$ cat config.mk
export PLATFORM = ihp-sg13g2
export DESIGN_NAME = seven_seg_scan_ctrl_flat
export DESIGN_NICKNAME = d
export VERILOG_FILES = /design/src/rtl/seven_seg_scan_ctrl_if.sv /design/src/rtl/seven_seg_scan_ctrl.sv /design/src/flat_wrapper.sv
export SDC_FILE = /design/constraint.sdc
export NUM_CORES = 1
export LEC_CHECK = 0
export ABC_CLOCK_PERIOD_IN_PS = 2160
export BUFFER_PORTS_ARGS = -buffer_cell sg13g2_buf_1
export CAP_MARGIN = 10
export CELL_PAD_IN_SITES_DETAIL_PLACEMENT = 2
export CELL_PAD_IN_SITES_GLOBAL_PLACEMENT = 2
export CORE_MARGIN = 20
export CORE_UTILIZATION = 37
export DETAILED_ROUTE_END_ITERATION = 10
export GPL_TIMING_DRIVEN = 0
export PLACE_DENSITY = 0.69
export SLEW_MARGIN = 20
export SYNTH_ARGS = -nofsm -noshare
export SYNTH_HDL_FRONTEND = slang
export SYNTH_SLANG_ARGS = --single-unit
$ cat constraint.sdc
create_clock -name clk -period 2.16 [get_ports clk]
set_clock_uncertainty 0.15 [all_clocks]
set_input_delay 0 -clock clk [delete_from_list [all_inputs] [get_ports clk]]
set_output_delay 0 -clock clk [all_outputs]
set_load 0.1 [all_outputs]
$ cat src/rtl/seven_seg_scan_ctrl_if.sv
// Display-word handshake bundle for seven_seg_scan_ctrl.
//   in_val    : producer has a new display word
//   in_rdy    : controller can accept a new display word
//   in_digits : packed nibbles, digit 0 in [3:0]
//   in_dp     : decimal-point enables, bit i for digit i
// master = producer of display words, slave = scan controller.
interface seven_seg_scan_ctrl_if #(
  parameter int NUM_DIGITS = 4
);
  logic                      in_val;
  logic                      in_rdy;
  logic [4*NUM_DIGITS-1:0]   in_digits;
  logic [NUM_DIGITS-1:0]     in_dp;

  modport master (output in_val, output in_digits, output in_dp, input in_rdy);
  modport slave  (input in_val, input in_digits, input in_dp, output in_rdy);
endinterface

$ cat src/rtl/seven_seg_scan_ctrl.sv
// Time-multiplexed scan controller for a common-anode seven-segment display.
// Lights one digit per refresh period, feeding its nibble to the downstream
// binary-to-seven-segment decoder and pulling its anode low.
// Ports:
//   clk, rst_n  : system clock, asynchronous active-low reset
//   in_if       : display-word handshake (slave side)
//   en          : display enable; 0 blanks and freezes scanning
//   lzs         : leading-zero suppression enable
//   dig, dp     : nibble and decimal point of the lit digit
//   an_n        : active-low anode selects, at most one low
//   frame_start : one-cycle pulse when digit 0 becomes lit
module seven_seg_scan_ctrl #(
  parameter int NUM_DIGITS     = 4,
  parameter int REFRESH_CYCLES = 50000,
  parameter int CNT_W          = 16
) (
  input  logic                  clk,
  input  logic                  rst_n,
  seven_seg_scan_ctrl_if.slave  in_if,
  input  logic                  en,
  input  logic                  lzs,
  output logic [3:0]            dig,
  output logic                  dp,
  output logic [NUM_DIGITS-1:0] an_n,
  output logic                  frame_start
);

  localparam int                IDX_W    = $clog2(NUM_DIGITS);
  localparam logic [IDX_W-1:0]  IDX_LAST = IDX_W'(NUM_DIGITS - 1);
  localparam logic [CNT_W-1:0]  CNT_LAST = CNT_W'(REFRESH_CYCLES - 1);

  logic [CNT_W-1:0]        cnt_q, cnt_d;
  logic [IDX_W-1:0]        idx_q, idx_d;
  logic [4*NUM_DIGITS-1:0] act_q, act_d;
  logic [NUM_DIGITS-1:0]   act_dp_q, act_dp_d;
  logic [4*NUM_DIGITS-1:0] pend_q, pend_d;
  logic [NUM_DIGITS-1:0]   pend_dp_q, pend_dp_d;
  logic                    pend_vld_q, pend_vld_d;
  logic                    started_q, started_d;
  logic [NUM_DIGITS-1:0]   an_n_q, an_n_d;
  logic [3:0]              dig_q, dig_d;
  logic                    dp_q, dp_d;
  logic                    fs_q, fs_d;

  logic                    tick;
  logic                    frame_bnd;
  logic                    xfer;
  logic                    zero_run;
  logic [NUM_DIGITS-1:0]   lead_zero;
  logic                    blank;

  always_comb begin
    tick      = en && (cnt_q == CNT_LAST);
    frame_bnd = tick && (idx_q == IDX_LAST);
    xfer      = in_if.in_val && !pend_vld_q;

    cnt_d = cnt_q;
    if (en) cnt_d = tick ? '0 : cnt_q + 1'b1;

    idx_d = idx_q;
    if (tick) idx_d = (idx_q == IDX_LAST) ? '0 : idx_q + 1'b1;

    // The pending word is only promoted on a frame boundary so the display
    // never shows a mix of old and new digits. A transfer can only land when
    // nothing is pending, so it never collides with a promotion.
    act_d      = act_q;
    act_dp_d   = act_dp_q;
    pend_d     = pend_q;
    pend_dp_d  = pend_dp_q;
    pend_vld_d = pend_vld_q;
    if (frame_bnd && pend_vld_q) begin
      act_d      = pend_q;
      act_dp_d   = pend_dp_q;
      pend_vld_d = 1'b0;
    end
    if (xfer) begin
      pend_d     = in_if.in_digits;
      pend_dp_d  = in_if.in_dp;
      pend_vld_d = 1'b1;
    end

    // Outputs stay dark until the first tick after reset selects digit 0.
    started_d = started_q | tick;

    // lead_zero[i]: digit i and every digit above it are zero.
    zero_run  = 1'b1;
    lead_zero = '0;
    for (int i = NUM_DIGITS - 1; i >= 0; i--) begin
      zero_run     = zero_run & (act_d[4*i +: 4] == 4'd0);
      lead_zero[i] = zero_run;
    end

    blank = !en || !started_d || (lzs && (idx_d != '0) && lead_zero[idx_d]);

    an_n_d = '1;
    dig_d  = 4'd0;
    dp_d   = 1'b0;
    if (!blank) begin
      an_n_d[idx_d] = 1'b0;
      dig_d         = act_d[4*idx_d +: 4];
      dp_d          = act_dp_d[idx_d];
    end

    // Pulses even when digit 0 is blanked; tick already implies en.
    fs_d = tick && (idx_d == '0);
  end

  always_ff @(posedge clk or negedge rst_n) begin
    if (!rst_n) begin
      cnt_q      <= '0;
      idx_q      <= IDX_LAST;
      act_q      <= '0;
      act_dp_q   <= '0;
      pend_q     <= '0;
      pend_dp_q  <= '0;
      pend_vld_q <= 1'b0;
      started_q  <= 1'b0;
      an_n_q     <= '1;
      dig_q      <= 4'd0;
      dp_q       <= 1'b0;
      fs_q       <= 1'b0;
    end else begin
      cnt_q      <= cnt_d;
      idx_q      <= idx_d;
      act_q      <= act_d;
      act_dp_q   <= act_dp_d;
      pend_q     <= pend_d;
      pend_dp_q  <= pend_dp_d;
      pend_vld_q <= pend_vld_d;
      started_q  <= started_d;
      an_n_q     <= an_n_d;
      dig_q      <= dig_d;
      dp_q       <= dp_d;
      fs_q       <= fs_d;
    end
  end

  assign in_if.in_rdy = !pend_vld_q;
  assign an_n         = an_n_q;
  assign dig          = dig_q;
  assign dp           = dp_q;
  assign frame_start  = fs_q;

endmodule

$ cat src/flat_wrapper.sv
// flat-port wrapper written by rule: the top's interface ports become plain ports
module seven_seg_scan_ctrl_flat 
#(
  parameter int NUM_DIGITS     = 4,
  parameter int REFRESH_CYCLES = 50000,
  parameter int CNT_W          = 16
)
  (clk, rst_n, en, lzs, dig, dp, an_n, frame_start, in_if_in_val, in_if_in_digits, in_if_in_dp, in_if_in_rdy);
  seven_seg_scan_ctrl_if #(.NUM_DIGITS(NUM_DIGITS)) in_if_i ();
  input  logic clk;
  input  logic rst_n;
  input  logic en;
  input  logic lzs;
  output logic [3:0] dig;
  output logic dp;
  output logic [NUM_DIGITS-1:0] an_n;
  output logic frame_start;
  input wire logic [$bits(in_if_i.in_val)-1:0] in_if_in_val;
  input wire logic [$bits(in_if_i.in_digits)-1:0] in_if_in_digits;
  input wire logic [$bits(in_if_i.in_dp)-1:0] in_if_in_dp;
  output wire logic [$bits(in_if_i.in_rdy)-1:0] in_if_in_rdy;
  assign in_if_i.in_val = in_if_in_val;
  assign in_if_i.in_digits = in_if_in_digits;
  assign in_if_i.in_dp = in_if_in_dp;
  assign in_if_in_rdy = in_if_i.in_rdy;
  seven_seg_scan_ctrl #(.NUM_DIGITS(NUM_DIGITS), .REFRESH_CYCLES(REFRESH_CYCLES), .CNT_W(CNT_W)) u_core (.clk(clk), .rst_n(rst_n), .in_if(in_if_i), .en(en), .lzs(lzs), .dig(dig), .dp(dp), .an_n(an_n), .frame_start(frame_start));
endmodule
$ cat ihp-sg13g2_excerpts/config.mk
# Excerpt of ihp-sg13g2/config.mk
# The design's config.mk overrides what is set with ?=.
export DONT_USE_CELLS += \
sg13g2_lgcp_1 \
sg13g2_sighold \
sg13g2_slgcp_1 \
sg13g2_dfrbp_2
export IO_PLACER_V ?= Metal2
export IO_PLACER_H ?= Metal3
export CORE_MARGIN ?= 17.5
export PLACE_DENSITY ?= 0.65
export MIN_ROUTING_LAYER    ?= Metal2
export MAX_ROUTING_LAYER    ?= Metal5
$ cat ihp-sg13g2_excerpts/tech.lef
# Excerpt of ihp-sg13g2/lef/sg13g2_tech.lef
LAYER Metal2
  TYPE ROUTING ;
  DIRECTION VERTICAL ;
  PITCH 0.48 ;
  WIDTH 0.20 ;
END Metal2
LAYER Metal3
  TYPE ROUTING ;
  DIRECTION HORIZONTAL ;
  PITCH 0.42 ;
  WIDTH 0.20 ;
END Metal3
LAYER Metal4
  TYPE ROUTING ;
  DIRECTION VERTICAL ;
  PITCH 0.48 ;
  WIDTH 0.20 ;
END Metal4
LAYER Metal5
  TYPE ROUTING ;
  DIRECTION HORIZONTAL ;
  PITCH 0.42 ;
  WIDTH 0.20 ;
END Metal5
# Excerpt of ihp-sg13g2/lef/sg13g2_stdcell.lef
SITE CoreSite
  CLASS CORE ;
  SIZE 0.48 BY 3.78 ;
END CoreSite
$ cat ihp-sg13g2_excerpts/setRC.tcl
# Excerpt of ihp-sg13g2/setRC.tcl
# kohm/um and pF/um, for estimates until the routed wires are extracted.
set_layer_rc -layer Metal2 -resistance 2.53519E-03 -capacitance 1.69121E-04
set_layer_rc -layer Metal3 -resistance 1.54329E-03 -capacitance 1.82832E-04
set_layer_rc -layer Metal4 -resistance 6.31424E-04 -capacitance 1.66454E-04
set_layer_rc -layer Metal5 -resistance 6.84051E-04 -capacitance 8.57431E-05
set_wire_rc -signal -resistance 2.07259E-03 -capacitance 1.73072E-04
set_wire_rc -clock -resistance 2.48603E-03 -capacitance 1.44812E-04
$ cat ihp-sg13g2_excerpts/cells.lib
/* An excerpt, not the whole library; the values are those that the flow read. It holds, for a
   selection of cell families, the type with the most total area after synthesis of run 1. It also
   covers part of the worst setup path after synthesis of run 1. Delay tables are given for some
   arcs of that path, cut to the rows and columns near its slews and loads. Where several tables fit
   an arc's edges, the slowest sets its delay; tables that set no delay on this path are left out.
   The other tables are samples, cut to their first index points. Other cells, attributes and tables
   are omitted. */
/* ihp-sg13g2/lib/sg13g2_stdcell_typ_1p20V_25C.lib */
library (sg13g2_stdcell_typ_1p20V_25C) {
  delay_model : table_lookup;
  capacitive_load_unit (1,pf);
  leakage_power_unit : "1pW";
  time_unit : "1ns";
  voltage_unit : "1V";
  input_threshold_pct_fall : 50;
  input_threshold_pct_rise : 50;
  nom_temperature : 25;
  nom_voltage : 1.2;
  output_threshold_pct_fall : 50;
  output_threshold_pct_rise : 50;
  slew_lower_threshold_pct_fall : 20;
  slew_lower_threshold_pct_rise : 20;
  slew_upper_threshold_pct_fall : 80;
  slew_upper_threshold_pct_rise : 80;
  operating_conditions (sg13g2_stdcell_typ_1p20V_25C) {
    process : 1;
    temperature : 25;
    voltage : 1.2;
  }
  power_lut_template (POWER_7x7ds1) {
    variable_1 : input_transition_time;
    variable_2 : total_output_net_capacitance;
  }
  lu_table_template (TIMING_DELAY_7x7ds1) {
    variable_1 : input_net_transition;
    variable_2 : total_output_net_capacitance;
  }
  power_lut_template (passive_POWER_7x1ds1) {
    variable_1 : input_transition_time;
  }
  cell (sg13g2_and4_1) {
    area : 14.5152;
    pin (X) {
      direction : "output";
      function : "(A*B*C*D)";
      timing () {
        related_pin : "B";
        timing_sense : positive_unate;
        timing_type : combinational;
        cell_rise (TIMING_DELAY_7x7ds1) {
          index_1 ("0.0186, 0.0966, 0.174");
          index_2 ("0.001, 0.0234");
          values ( \
            "0.127583, 0.210797", \
            "0.157046, 0.240545", \
            "0.18056, 0.26552" \
          );
        }
      }
      timing () {
        related_pin : "D";
        timing_sense : positive_unate;
        timing_type : combinational;
        cell_rise (TIMING_DELAY_7x7ds1) {
          index_1 ("0.0186, 0.0966, 0.174");
          index_2 ("0.001, 0.0234");
          values ( \
            "0.139669, 0.222515", \
            "0.167619, 0.250848", \
            "0.188147, 0.272422" \
          );
        }
      }
    }
    pin (A) {
      direction : "input";
      capacitance : 0.00236977;
    }
    pin (B) {
      direction : "input";
      capacitance : 0.00249579;
    }
    pin (C) {
      direction : "input";
      capacitance : 0.00249119;
    }
    pin (D) {
      direction : "input";
      capacitance : 0.00249915;
    }
  }
  cell (sg13g2_buf_2) {
    area : 9.072;
    pin (X) {
      direction : "output";
      function : "A";
      timing () {
        related_pin : "A";
        timing_sense : positive_unate;
        timing_type : combinational;
        cell_rise (TIMING_DELAY_7x7ds1) {
          index_1 ("0.0186, 0.0966, 0.174, 0.3294");
          index_2 ("0.0468, 0.078");
          values ( \
            "0.126202, 0.169967", \
            "0.164723, 0.20844", \
            "0.190429, 0.234213", \
            "0.229717, 0.272788" \
          );
        }
      }
    }
    pin (A) {
      direction : "input";
      capacitance : 0.00261926;
    }
  }
  cell (sg13g2_buf_4) {
    area : 14.5152;
    pin (X) {
      direction : "output";
      function : "A";
      timing () {
        related_pin : "A";
        timing_sense : positive_unate;
        timing_type : combinational;
        cell_rise (TIMING_DELAY_7x7ds1) {
          index_1 ("0.0186, 0.0966");
          index_2 ("0.001, 0.0936");
          values ( \
            "0.0708627, 0.146472", \
            "0.112562, 0.189354" \
          );
        }
      }
    }
    pin (A) {
      direction : "input";
      capacitance : 0.00370215;
    }
  }
  cell (sg13g2_dfrbpq_1) {
    area : 48.9888;
    cell_leakage_power : 510.516;
    pin (Q) {
      direction : "output";
      function : "IQ";
      timing () {
        related_pin : "CLK";
        timing_sense : non_unate;
        timing_type : rising_edge;
        cell_rise (TIMING_DELAY_7x7ds1) {
          index_1 ("0.0186, 0.0966");
          index_2 ("0.001, 0.0234");
          values ( \
            "0.156312, 0.221556", \
            "0.193883, 0.259702" \
          );
        }
      }
    }
    pin (CLK) {
      direction : "input";
      capacitance : 0.00276968;
      internal_power () {
        rise_power (passive_POWER_7x1ds1) {
          index_1 ("0.0186, 0.0966, 0.174");
          values ( \
            "0.0110468, 0.0106605, 0.0106869" \
          );
        }
      }
    }
    pin (D) {
      direction : "input";
      capacitance : 0.00141962;
    }
    pin (RESET_B) {
      direction : "input";
      capacitance : 0.00508666;
    }
    ff (IQ,IQN) {
      clear : "RESET_B'";
      clocked_on : "CLK";
      next_state : "D";
    }
  }
  cell (sg13g2_mux2_1) {
    area : 18.144;
    cell_leakage_power : 246.339;
    pin (X) {
      direction : "output";
      function : "(!S*A0)+(S*A1)";
      timing () {
        related_pin : "S";
        timing_sense : negative_unate;
        timing_type : combinational;
        when : "(A0 * !A1)";
        cell_fall (TIMING_DELAY_7x7ds1) {
          index_1 ("0.0966, 0.174");
          index_2 ("0.001, 0.0234");
          values ( \
            "0.171992, 0.237997", \
            "0.193266, 0.259153" \
          );
        }
      }
      internal_power () {
        related_pin : "S";
        rise_power (POWER_7x7ds1) {
          index_1 ("0.0186, 0.0966, 0.174");
          index_2 ("0.001, 0.0234");
          values ( \
            "0.00907677, 0.00945737", \
            "0.00898543, 0.00934673", \
            "0.00895423, 0.00924473" \
          );
        }
      }
    }
    pin (A0) {
      direction : "input";
      capacitance : 0.00278055;
    }
    pin (A1) {
      direction : "input";
      capacitance : 0.00288461;
    }
    pin (S) {
      direction : "input";
      capacitance : 0.00505031;
    }
  }
  cell (sg13g2_nand2_1) {
    area : 7.2576;
    cell_leakage_power : 81.2456;
    pin (Y) {
      direction : "output";
      function : "!(A*B)";
    }
    pin (A) {
      direction : "input";
      capacitance : 0.00288593;
    }
    pin (B) {
      direction : "input";
      capacitance : 0.00297812;
    }
  }
}
======== Word level (Yosys, flattened, before mapping) ========
Index checks and enable logic that the tools add are counted.
storage, ports and cells
  word-level logic and storage cells ...... 60
  output and inout bits ................... 11
  bits in registers ....................... 70
cells by class
  reductions and logical operators ........ 20
  order comparisons ....................... 2
  equality and inequality tests ........... 2
  bitwise operators ....................... 5
  add/sub/neg operators ................... 2
  shift operators ......................... 1
  muxes and demuxes ....................... 16
operator list
  operator                                                    count
  2-to-1 mux 16 bit                                           2
  adder 16 x 1 -> 16 bit, second input constant               1
  == test 16 bit, second input constant                       1
  zero test 4 bit                                             4
  indexed part select 16 x 5 -> 4 bit                         1
  2-to-1 mux 4 bit                                            3
  logical AND 1 bit                                           8
  2-to-1 mux 1 bit                                            6
  binary-select mux 1 bit (select 2 bit)                      2
  2-to-1 mux 2 bit                                            2
  NOT 4 bit                                                   1
  nonzero test 2 bit                                          2
  AND 1 bit                                                   3
  zero test 1 bit                                             3
  less-than comparator 2 x 3 -> 1 bit, second input constant  1
  adder 2 x 1 -> 2 bit, second input constant                 1
  demux 1 bit (select 2 bit)                                  1
  == test 2 bit, second input constant                        1
  >= comparator 2 x 1 -> 1 bit, second input constant         1
  zero test 2 bit                                             1
  logical OR 1 bit                                            2
  bitwise OR 1 bit                                            1

======== Logic depth before layout (Yosys ltp) ========
Gate-level depths: netlist of run 1.
  depth in word-level cells ............... 14
  gate-level depth with buffers ........... 8

======== Worst setup path after synthesis of run 1 ========
OpenSTA, ideal clock, no wires.
  path kind ............................... register to register
  from .................................... register u_core.cnt_q[0]
  to ...................................... register u_core.act_q[6]
  data arrival time ....................... 1326 ps
  path slack .............................. 563 ps
  cell stages (with the launch flop) ...... 8
  setup time .............................. 122 ps
  data required time ...................... 1888 ps
  path through ............................ dfrbpq_1 -> and4_1 -> buf_4 -> and4_1 -> and4_1 -> buf_2 -> buf_2 -> mux2_1
between the ends
  longest elaborated chain between the ends .. 5
RTL lines
  item                    line                        source
  from (decl)             seven_seg_scan_ctrl.sv:32   logic [CNT_W-1:0] cnt_q, cnt_d;
  from (signal assigned)  seven_seg_scan_ctrl.sv:123  cnt_q <= cnt_d;
  == test 16 bit          seven_seg_scan_ctrl.sv:53   tick = en && (cnt_q == CNT_LAST);
  logical AND 1 bit       seven_seg_scan_ctrl.sv:53
  logical AND 1 bit       seven_seg_scan_ctrl.sv:54   frame_bnd = tick && (idx_q == IDX_LAST);
  logical AND 1 bit       seven_seg_scan_ctrl.sv:71   if (frame_bnd && pend_vld_q) begin
  2-to-1 mux 16 bit       seven_seg_scan_ctrl.sv:71
  net u_core.act_d[6]     seven_seg_scan_ctrl.sv:34   logic [4*NUM_DIGITS-1:0] act_q, act_d;
  to (signal assigned)    seven_seg_scan_ctrl.sv:125  act_q <= act_d;
  to (decl)               seven_seg_scan_ctrl.sv:34
The timed path passes the listed nets, and every way through them passes these cells.
A chain may end at the register's enable or synchronous reset.

======== Final worst setup path of run 1 ========
  from .................................... register u_core.cnt_q[0]
  to ...................................... register u_core.act_q[11]
Same word-level chain as after synthesis.

======== The excerpt's cells in the synthesized netlist of run 1 ========
instances and area
  cell                           count  total area (sq um)
  dfrbpq_1                       70     3429.2
  mux2_1                         47     852.8
  nand2_1                        21     152.4
  and4_1                         4      58.1
  buf_4                          2      29.0
  buf_2                          3      27.2
  types not in the excerpt (21)  102    1001.4
  all cells                      249    5550.1

======== Slew, load and delay along the worst setup path after synthesis of run 1 ========
OpenSTA, ideal clock, no wires.
start of the path
  path kind ............................... register to register
  launch clock arrival .................... 0.0000 ns
arcs
  cell      arc       transitions   input slew (ns)  load capacitance (pF)  cell delay (ns)  output arrival (ns)
  dfrbpq_1  CLK -> Q  rise -> rise  0.0000           0.0144                 0.1863           0.1863
  and4_1    B -> X    rise -> rise  0.0685           0.0039                 0.1571           0.3434
  buf_4     A -> X    rise -> rise  0.0425           0.0202                 0.0994           0.4427
  and4_1    D -> X    rise -> rise  0.0382           0.0116                 0.1858           0.6285
  and4_1    B -> X    rise -> rise  0.0718           0.0129                 0.1918           0.8203
  buf_2     A -> X    rise -> rise  0.0767           0.0485                 0.1573           0.9776
  buf_2     A -> X    rise -> rise  0.1079           0.0488                 0.1713           1.1489
  mux2_1    S -> X    rise -> fall  0.1087           0.0014                 0.1766           1.3255
at the end point
  data arrival time ....................... 1.3255 ns
  data required time ...................... 1.8882 ns
  path slack .............................. 0.5627 ns

==> results.md, run 1 <==
- Antenna violations before repair: 0
- Cell Area, Synth: 0.00555 mm^2
- Rel. slew slack: 83.0%
- CP Class: flop to flop
- Peak VDD IR: 6.81 mV
- Routed WL: 10200 um
- Pwr/cell area: 437 mW/mm^2
- Slew of the pin with the lowest slew margin: 427 ps
- Drt initial violations: 50
- Final setup viols: 0
- R2R Setup Slk: around 150 ps
- CP endpoint kind: flop
- Largest family of logic cells by synthesized area: multiplexers
- N_diodes: 0
- Tmin final: 2010 ps
- RSZ-0062 raised after global routing: false
- Fillers: 862
- Simple-Gate Fraction of Synth Area: between 10% and 20%
- Worst skew pair latency: 340 ps
- Via density: 6.00
- Endpoints failing hold: 0
- Largest net degree at the start of global routing: 17
- Crit path buf inv count: 5
- Post-synth top area cell: dfrbpq_1
- Sequential area share after synthesis: 61.8%
- Cts bufs inserted: 17
- PnR worst setup slack: 152 ps
- Number of global-route vias before repair: 2479
- Max incr delay on CP: 230 ps
- Synth warn: 1
- Run status: finished, violations left
- Ranking of synthesized cells by area: dfrbpq_1 (62%), mux2_1 (15%), nand2_1 (2.7%), xnor2_1 (2.4%), nor2_1 (1.8%)
- Post-DP Area: around 0.0059 mm^2
- Total Power: 2.97 mW
- TritonCTS clock tree: built
- Post-synth top area share: 61.8%
- Fraction of layout cells with a size suffix above 1: 7.61%
- GRT overflow: 0
- Max-Cap Viols: 0
- Root Buffer: buf_4
- Synth Net Count: 274
- Most common cell in the netlist: dfrbpq_1
- Hold slack: 51.8 ps
- #FFs+latches synth: 70
- Final net count: 372
- Sink Count: 70
- Die footprint: 0.0264 mm^2
- Violated checks: max-fanout violations
- Worst Hold Class: input pin to flop
- Layout area overhead: 22.4%
- Clk pin slew, worst setup/hold paths: 30 ps
- Compound-Gate Fraction of Synth Area: around 3.7%
- Arrival time at the worst endpoint: 2070 ps
- All-layer global routing usage: around 5.6%
- Post-synthesis cell type count: 27
- Htree depth: 4
- Main synth FF type: dfrbpq_1
- Achievable frequency: 0.498 GHz
- TritonRoute pass-1 iters: 4
- CP cell instances: and4_1 -> buf_4 -> and4_1 -> and4_1 -> buf_2 -> buf_2 -> buf_2 -> buf_2 -> mux2_1
- Delay-heaviest family, CP: buffers and inverters
- Clock Path Buffers: 2
- Die width: 162 um
- Initial Util: between 30% and 40%
- Mapped Cells: 249
- Worst setup SP type: flop
- Worst path required time: about 2200 ps
- Global-route wire length before repair: 16400 um
- Detailed Place HPWL: approximately 7700 um
- Avg WL per Cell: 28.9 um
- Lkg Pwr: 502 nW
- Syn Area/Cell: about 22 um^2
- Top cells by count, synth: dfrbpq_1 (70), mux2_1 (47), nand2_1 (21), inv_1 (14), nor2_1 (14)
- Port bufs: 35
- Cell mode on critical path: buf_2
- Crit path max fanout: 8
- GPL Wtd Cong: 0.504
- Max-fanout violation count: 1
- Tap Count: 0
- XOR/XNOR share of the synthesized area: roughly 3.9%
- Final Instance Area: ~0.0068 mm^2
- Detail Route Antenna Nets: 0
- Postcts setup bufs: 0
- Ports: 36
- Slew Viols, Final: 0
- Num rows: 31
- Critical-path top delay cell: dfrbpq_1
- Via count: ~2100
- Drt drc: 0
- Core Region: 0.0143 mm^2
- Post-synthesis mux area share: between 15 and 20%
- Fin crit share: 93.0%
- Pre-CTS setup slack: -38.6 ps
- Die height: 162 um
## path summary, 6_finish.rpt
path / cells after the start / from / to
max: 9 / u_core.cnt_q[0]$_DFFE_PN0P_ / u_core.act_q[11]$_DFF_PN0_
min: 4 / in_if_in_digits[5] / u_core.pend_q[5]$_DFFE_PN0P_
max reg2reg: 9 / u_core.cnt_q[0]$_DFFE_PN0P_ / u_core.act_q[11]$_DFF_PN0_
min reg2reg: 1 / u_core.cnt_q[2]$_DFFE_PN0P_ / u_core.cnt_q[2]$_DFFE_PN0P_
max in group asynchronous: 5 / rst_n / u_core.cnt_q[8]$_DFFE_PN0P_
min in group asynchronous: 3 / rst_n / u_core.pend_q[5]$_DFFE_PN0P_
## cell type report
cell class | instances | area, um^2 | area share (%)
flip-flops and latches | 70 | 3430 | 50.5
multi-input cells | 156 | 1960 | 28.9
repair buffers | 79 | 795 | 11.7
clock buffers | 17 | 392 | 5.77
plain buffers | 9 | 85.3 | 1.26
inverters | 14 | 76.2 | 1.12
clock inverters | 10 | 54.4 | 0.801
## registers in the layout, summed over array words and instances, names as in the netlist
register,count
u_core.frame_start,1
u_core.idx_q,2
u_core.cnt_q,16
u_core.dig,4
u_core.act_q,16
u_core.pend_vld_q,1
u_core.act_dp_q,4
u_core.pend_q,16
u_core.dp,1
u_core.pend_dp_q,4
u_core.started_q,1
u_core.an_n,4
## power breakdown
group          internal (mW)  switching, mW  total [mW]
clock                  0.572          0.367       0.939
combinational         0.0807         0.0539       0.135
sequential              1.84         0.0516        1.90
total                   2.50          0.472        2.97
## per-layer routing
layer | part of all wire (%) | routed length, um | up-vias | track usage (%)
Metal5 | 0 | 0 | - | 0
Metal4 | 0.20 | 20 | 0 | 0
Metal3 | 47 | 4800 | 4 | 9.33
Metal2 | 53 | 5430 | 997 | 13.7
Metal1 | - | - | 1130 | -
## layout by cell type, fill, tap and decap left out, types with 9 or more instances in the layout
| cell | netlist | final |
|---|---|---|
| dfrbpq_1 | 70 | 70 |
| dlygate4sd3_1 | 0 | 24 |
| buf_1 | 4 | 57 |
| buf_8 | 0 | 16 |
| mux2_1 | 47 | 47 |
| nand2_1 | 21 | 21 |
| inv_1 | 14 | 24 |
| xnor2_1 | 9 | 9 |
| nor2_1 | 14 | 14 |
## tightest hold or removal path: stages
cell and delay (ps):
dlygate4sd3_1 360, buf_1 70, nand2_1 30, o21ai_1 40
## through the flow
stage	setup TNS, ps	cells	utilization (%)
after CTS	0	355	47.5
after global routing	0	355	47.5
final	0	355	47.5
after floorplan	0	249	-
after global placement	0	284	40.6
after detailed placement	-230	304	41.6
## what timing repair did
item                       in CTS  in global routing
gates resized for setup         1                  1
hold buffers                   24                  0
gates cloned                    0                  0
hold endpoints to repair       35                  0
setup endpoints to repair       7                  7
## kinds of logic (layout without fill, tap and decap cells)
| kind of cell | count (synthesis) | after routing |
|---|---|---|
| and+or+nand+nor | 73 | 73 |
| buffers and inverters | 23 | 129 |
| xor gates and xnor gates | 15 | 15 |
| muxes | 48 | 48 |
| DFF | 70 | 70 |
| AOI/OAI and AO/OA | 20 | 20 |
Power figures use the tool's default switching activity.
==> run 2: changes to the inputs <==
--- a/config.mk
+++ b/config.mk
@@ -14,7 +14,7 @@
 export CORE_UTILIZATION = 37
 export DETAILED_ROUTE_END_ITERATION = 10
 export GPL_TIMING_DRIVEN = 0
-export PLACE_DENSITY = 0.69
+export PLACE_DENSITY = 0.8
 export SLEW_MARGIN = 20
 export SYNTH_ARGS = -nofsm -noshare
 export SYNTH_HDL_FRONTEND = slang
==> run 2 against run 1 <==
The run still ends with max-fanout violations unresolved. Via count up 3.1%. Flip-flop and latch count unchanged. Sequential power about the same. Fmax down 2.3%. Global-route usage rose by 0.40 points. Core utilization stayed put. Worst hold slack improved by 7.9 ps. Combinational power is 4% higher. Sequential share of layout area is the same. Largest power group unchanged.
==> results.md, run 2 (synthesis results as in run 1) <==
- Rel. slew slack: 82.7%
- Worst path required time: 2230 ps
- Drt drc: 0
- Largest net degree at the start of global routing: 17
- Fraction of layout cells with a size suffix above 1: 7.61%
- Violated checks: max-fanout violations
- Max-Cap Viols: 0
- Global-route wire length before repair: 17300 um
- Hold slack: 59.8 ps
- Number of global-route vias before repair: 2499
- GRT overflow: 0
- Antenna violations before repair: 0
- Commonest non-fill, non-tap cell in the layout: dfrbpq_1
- Cts bufs inserted: 17
- Pwr/cell area: approximately 440 mW/mm^2
- Avg WL per Cell: approximately 30 um
- Via density: just over 6
- Lkg Pwr: ~500 nW
- Htree depth: 4
- Clock Path Buffers: 2
- CP Class: flop to flop
- RSZ-0062 raised after global routing: false
- Slew Viols, Final: 0
- Via count: 2196
- Final net count: 372
- Num rows: 31
- Fin crit share: 95.2%
- Ports: 36
- Highest-count cells in the layout ignoring fill and taps: dfrbpq_1 (70), buf_1 (57), mux2_1 (47)
- Tap Count: 0
- Largest registers: u_core.act_q (16), u_core.cnt_q (16), u_core.pend_q (16)
- Detail Route Antenna Nets: 0
- Die footprint: around 0.026 mm^2
- CP endpoint kind: flop
- Core Region: between 0.01 and 0.015 mm^2
- Achievable frequency: 0.487 GHz
- Setup tns final: 0 ps
- Slew of the pin with the lowest slew margin: 434 ps
- Drt initial violations: 67
- Max-fanout violation count: 1
- Routed WL: 10900 um
- TritonCTS clock tree: built
- Port bufs: 35
- All-layer global routing usage: 6.04%
- Worst setup SP type: flop
- Initial Util: 38.8%
- Arrival time at the worst endpoint: 2120 ps
- Postcts setup bufs: 0
- Peak VDD IR: 3.38 mV
- Run status: finished, violations left
- Sink Count: 70
- Clk pin slew, worst setup/hold paths: 30 ps
- Final setup viols: 0
- TritonRoute pass-1 iters: 4
- Worst skew pair latency: 340 ps
- Worst Hold Class: input pin to asynchronous set/reset pin
- Endpoints failing hold: 0
- Die height: about 160 um
- Die width: 162 um
- Detailed Place HPWL: 7620 um
- Tmin final: 2060 ps
- Layout area overhead: 22.4%
- Post-layout util: 47.5%
- Crit path max fanout: 8
- N_diodes: 0
- GPL Wtd Cong: 0.501
- Root Buffer: buf_4
run 2: timing repair:
item,CTS,global route
hold buffers,24,0
endpoints found under the setup margin,7,7
endpoints found under the hold margin,34,0
gates resized for setup,1,1
run 2: final timing paths:
check                                            startpoint                            to  slack, ps  cells past startpoint
worst max-delay path            u_core.cnt_q[0]$_DFFE_PN0P_    u_core.act_q[11]$_DFF_PN0_        100                      9
worst min register to register  u_core.cnt_q[1]$_DFFE_PN0P_   u_core.cnt_q[1]$_DFFE_PN0P_        140                      1
worst max register to register  u_core.cnt_q[0]$_DFFE_PN0P_    u_core.act_q[11]$_DFF_PN0_        100                      9
worst min-delay path                                  rst_n  u_core.pend_q[4]$_DFFE_PN0P_         60                      3
min in group clk                         in_if_in_digits[5]  u_core.pend_q[5]$_DFFE_PN0P_         60                      4
max in group asynchronous                             rst_n    u_core.act_q[12]$_DFF_PN0_       1440                      4
run 2: metrics by stage:
stage | area [um^2] | cells | worst slack, ps | total power, mW
final | 6790 | 355 | 105 | 2.98
after floorplan | 5550 | 249 | 563 | 1.96
after detailed placement | 5950 | 304 | -57.7 | 2.02
after global placement | 5800 | 284 | 128 | 2.01
after CTS | 6790 | 355 | 29.9 | 2.99
after global routing | 6790 | 355 | 15.7 | 3.07
run 2: power breakdown:
part	switching (mW)	total [mW]	internal [mW]
sequential	0.0481	1.89	1.84
clock	0.375	0.947	0.572
combinational	0.0595	0.140	0.0808
total	0.482	2.98	2.50
run 2: cell type report:
class | instances | area [um^2]
multi-input cells | 156 | 1960
inverters | 14 | 76.2
clock buffers | 17 | 392
fillers | 848 | 7500
flip-flops and latches | 70 | 3430
repair buffers | 79 | 795
clock inverters | 10 | 54.4
plain buffers | 9 | 85.3
run 2: worst max-delay path: stages, from the launching register on:
cell and delay [ps]:
dfrbpq_1 220, and4_1 170, buf_4 110, and4_1 230, and4_1 240, buf_2 140
buf_2 160, buf_2 150, buf_2 170, mux2_1 190
run 2: layer usage:
metal	up-vias	part of all wire, %	track usage, %	routed length (um)
Metal1	1128	-	-	-
Metal2	1039	56	16.0	6080
Metal3	29	43	8.93	4670
Metal4	0	1.8	0.0522	196
Metal5	-	0	0	0
==> run 3: changes to the inputs <==
--- a/config.mk
+++ b/config.mk
@@ -5,6 +5,7 @@
 export SDC_FILE = /design/constraint.sdc
 export NUM_CORES = 1
 export LEC_CHECK = 0
+export ABC_AREA = 1
 export ABC_CLOCK_PERIOD_IN_PS = 2160
 export BUFFER_PORTS_ARGS = -buffer_cell sg13g2_buf_1
 export CAP_MARGIN = 10
@@ -14,7 +15,7 @@
 export CORE_UTILIZATION = 37
 export DETAILED_ROUTE_END_ITERATION = 10
 export GPL_TIMING_DRIVEN = 0
-export PLACE_DENSITY = 0.8
+export PLACE_DENSITY = 0.84
 export SLEW_MARGIN = 20
 export SYNTH_ARGS = -nofsm -noshare
 export SYNTH_HDL_FRONTEND = slang
==> run 3 against run 2 <==
The run still ends with max-fanout violations unresolved. Count of clock-buffer cells in the layout did not move. Highest routed layer unchanged. Worst hold slack got worse by 2.5 ps. Synthesized area rose by 2.3%. Critical path depth rose by 8. Largest cell class unchanged. Via count rose by 18%. Wire length rose by 15%. First-iteration DRC count rose by 66%. Largest power group unchanged. Sequential share of layout area fell by 2.2 points.
==> results.md, run 3 <==
- Run status: finished, violations left
- Violated checks: max-fanout violations
- Worst Hold Class: input pin to flop
- WL Metal2: 7610 um
- Fraction of layout cells with a size suffix above 1: 11.8%
- Top cells by count, synth: dfrbpq_1 (70), nand2_1 (67), inv_1 (40), nor2_1 (28), nor3_1 (19)
- Via count: 2597
- #FFs+latches synth: 70
- Slew of the pin with the lowest slew margin: 445 ps
- Critical-path top delay cell: dfrbpq_1
- Initial Util: 38.1%
- Crit path max fanout: 8
- Post-synthesis cell type count: 27
- CP Class: flop to flop
- Rel. slew slack: 82.3%
- Drt initial violations: 111
- Sequential area share after synthesis: approximately three fifths
- Post-synth top area share: 60.4%
- Tmin final: approximately 2000 ps
- Max-Cap Viols: 0
- Max incr delay on CP: 210 ps
- N_diodes: 0
- Arrival time at the worst endpoint: 2050 ps
- Slew Viols, Final: 0
- GRT overflow: 0
- Clk pin slew, worst setup/hold paths: 30 ps
- Drt drc: 0
- Mapped Cells: approximately 320
- Achievable frequency: around 0.50 GHz
- Commonest non-fill, non-tap cell in the layout: buf_1
- Synth Net Count: 347
- Detail Route Antenna Nets: 0
- Largest net degree at the start of global routing: 17
- Number of global-route vias before repair: 2813
- Sink Count: 70
- Lkg Pwr: between 500 and 600 nW
- Highest-count cells in the layout ignoring fill and taps: buf_1 (69), dfrbpq_1 (65), nand2_1 (62)
- Cell mode on critical path: buf_4
- Worst setup SP type: flop
- Worst path required time: approximately 2200 ps
- Cell Area, Synth: 0.00568 mm^2
- Antenna violations before repair: 0
- Endpoints failing hold: 0
- All-layer global routing usage: about 6.7%
- CP cell instances: nand2_2 -> nor2_2 -> nand3_1 -> nor3_2 -> nand3_1 -> buf_4 -> buf_4 -> buf_8 -> buf_4 -> o21ai_1 -> buf_1 -> nor2_1 -> nand2_1 -> nand2_1 -> nor2b_2 -> buf_8 -> nor3_2
- Metal4 routed WL: 116 um
- Final net count: 457
- Main synth FF type: dfrbpq_1
- Die height: 164 um
- Die width: 164 um
- Ranking of synthesized cells by area: dfrbpq_1 (60%), nand2_1 (8.6%), mux2_1 (5.1%), inv_1 (3.8%), nor2_1 (3.6%)
- Metal3 wire len: 4830 um
- Peak VDD IR: between 10 and 15 mV
- Via density: 5.90
- Core Region: around 0.015 mm^2
- Clock Path Buffers: 2
- Post-synth top area cell: dfrbpq_1
- R2R Setup Slk: 150 ps
- Synth warn: 1
- CP endpoint kind: flop
- Root Buffer: buf_4
- Worst skew pair latency: 340 ps
- Routed WL: 12600 um
- TritonRoute pass-1 iters: 4
- TritonCTS clock tree: built
- Num rows: 32
- Hold slack: 57.3 ps
- Cts bufs inserted: 17
- Die footprint: ~0.027 mm^2
- Ports: 36
- Global-route wire length before repair: between 15000 and 20000 um
- Port bufs: 34
- Pwr/cell area: between 400 and 500 mW/mm^2
- GPL Wtd Cong: 0.483
- Max-fanout violation count: 1
- Most common cell in the netlist: dfrbpq_1
- Fin crit share: 93.0%
- Tap Count: 0
- Largest registers: u_core.act_q (16), u_core.cnt_q (16), u_core.pend_q (16)
- Htree depth: 4
- Layout area overhead: 25.3%
- Final setup viols: 0
- Avg WL per Cell: 28.5 um
- Syn Area/Cell: 17.6 um^2
- Setup tns final: 0 ps
- Detailed Place HPWL: 8720 um
[run 3: cell count changes after synthesis, moves of 4 or more]
cell,delta
nand2_1,+46
and4_1,-4
a21oi_1,+7
nor2_1,+14
nor4_1,-5
inv_1,+26
nand2b_1,+5
nand4_1,+7
nor3_1,+17
mux2_1,-31
xnor2_1,-4
[run 3: cell type report]
| type | instances | area (um^2) |
|---|---|---|
| Fill cell | 918 | 7810 |
| Sequential cell | 70 | 3440 |
| Multi-Input combinational cell | 202 | 1980 |
| Timing Repair Buffer | 91 | 909 |
| Clock buffer | 17 | 392 |
| Inverter | 41 | 227 |
| Buffer | 9 | 112 |
| Clock inverter | 10 | 54.4 |
[run 3: power by group]
group | internal, mW | switching [mW] | total (mW)
Sequential | 1.82 | 0.0468 | 1.86
Combinational | 0.0812 | 0.0832 | 0.164
Clock | 0.572 | 0.369 | 0.941
[run 3: metrics by stage]
step	area (um^2)	power [mW]	setup slack [ps]	cells	utilization (%)
2_1_floorplan	5680	1.93	527	322	-
3_3_place_gp	5930	1.98	89.5	356	39.7
3_5_place_dp	6080	1.99	-336	377	40.7
4_1_cts	7000	2.96	21.9	437	46.9
5_1_grt	7120	3.05	-14.1	440	47.7
6_report	7120	2.97	152	440	47.7
[run 3: metal layers]
layer | share of wire (%) | vias to the layer above | global-route usage (%)
Metal1 | - | 1325 | -
Metal2 | 61 | 1245 | 18.8
Metal3 | 38 | 27 | 9.20
Metal4 | 0.92 | 0 | 0
Metal5 | 0 | - | 0
[run 3: critical path, delay by kind of cell, from the launching register on]
kind	cells	cell delay (ps)
flip-flops	1	210
AO/OA/AOI/OAI	1	120
buffers and inverters	6	570
AND/OR/NAND/NOR	10	820
[run 3: final timing paths]
kind | startpoint | to | depth (start not counted)
worst min register to register | u_core.pend_q[12]$_DFFE_PN0P_ | u_core.pend_q[12]$_DFFE_PN0P_ | 2
worst min-delay path | en | u_core.cnt_q[0]$_DFFE_PN0P_ | 3
worst max register to register | u_core.cnt_q[3]$_DFFE_PN0P_ | u_core.dig[1]$_DFF_PN0_ | 17
max in group asynchronous | rst_n | u_core.cnt_q[13]$_DFFE_PN0P_ | 5
min in group asynchronous | rst_n | u_core.pend_q[9]$_DFFE_PN0P_ | 3
worst max-delay path | u_core.cnt_q[3]$_DFFE_PN0P_ | u_core.dig[1]$_DFF_PN0_ | 17
[run 3: cells by family (layout without fill, tap and decap cells)]
kind of cell	Yosys count	after routing	synth area share [%]
XOR/XNOR	8	8	2.04
AO/OA/AOI/OAI	27	27	4.47
AND/OR/NAND/NOR	151	151	22.1
multiplexers	16	16	5.11
buffers and inverters	50	168	5.85
flip-flops	70	70	60.4
[run 3: what timing repair did]
item	CTS	global route
hold buffers	24	0
gates resized for setup	6	20
gates cloned	0	0
setup endpoints to repair	9	9
hold endpoints to repair	47	0
pin swaps	5	8
setup buffers	9	6
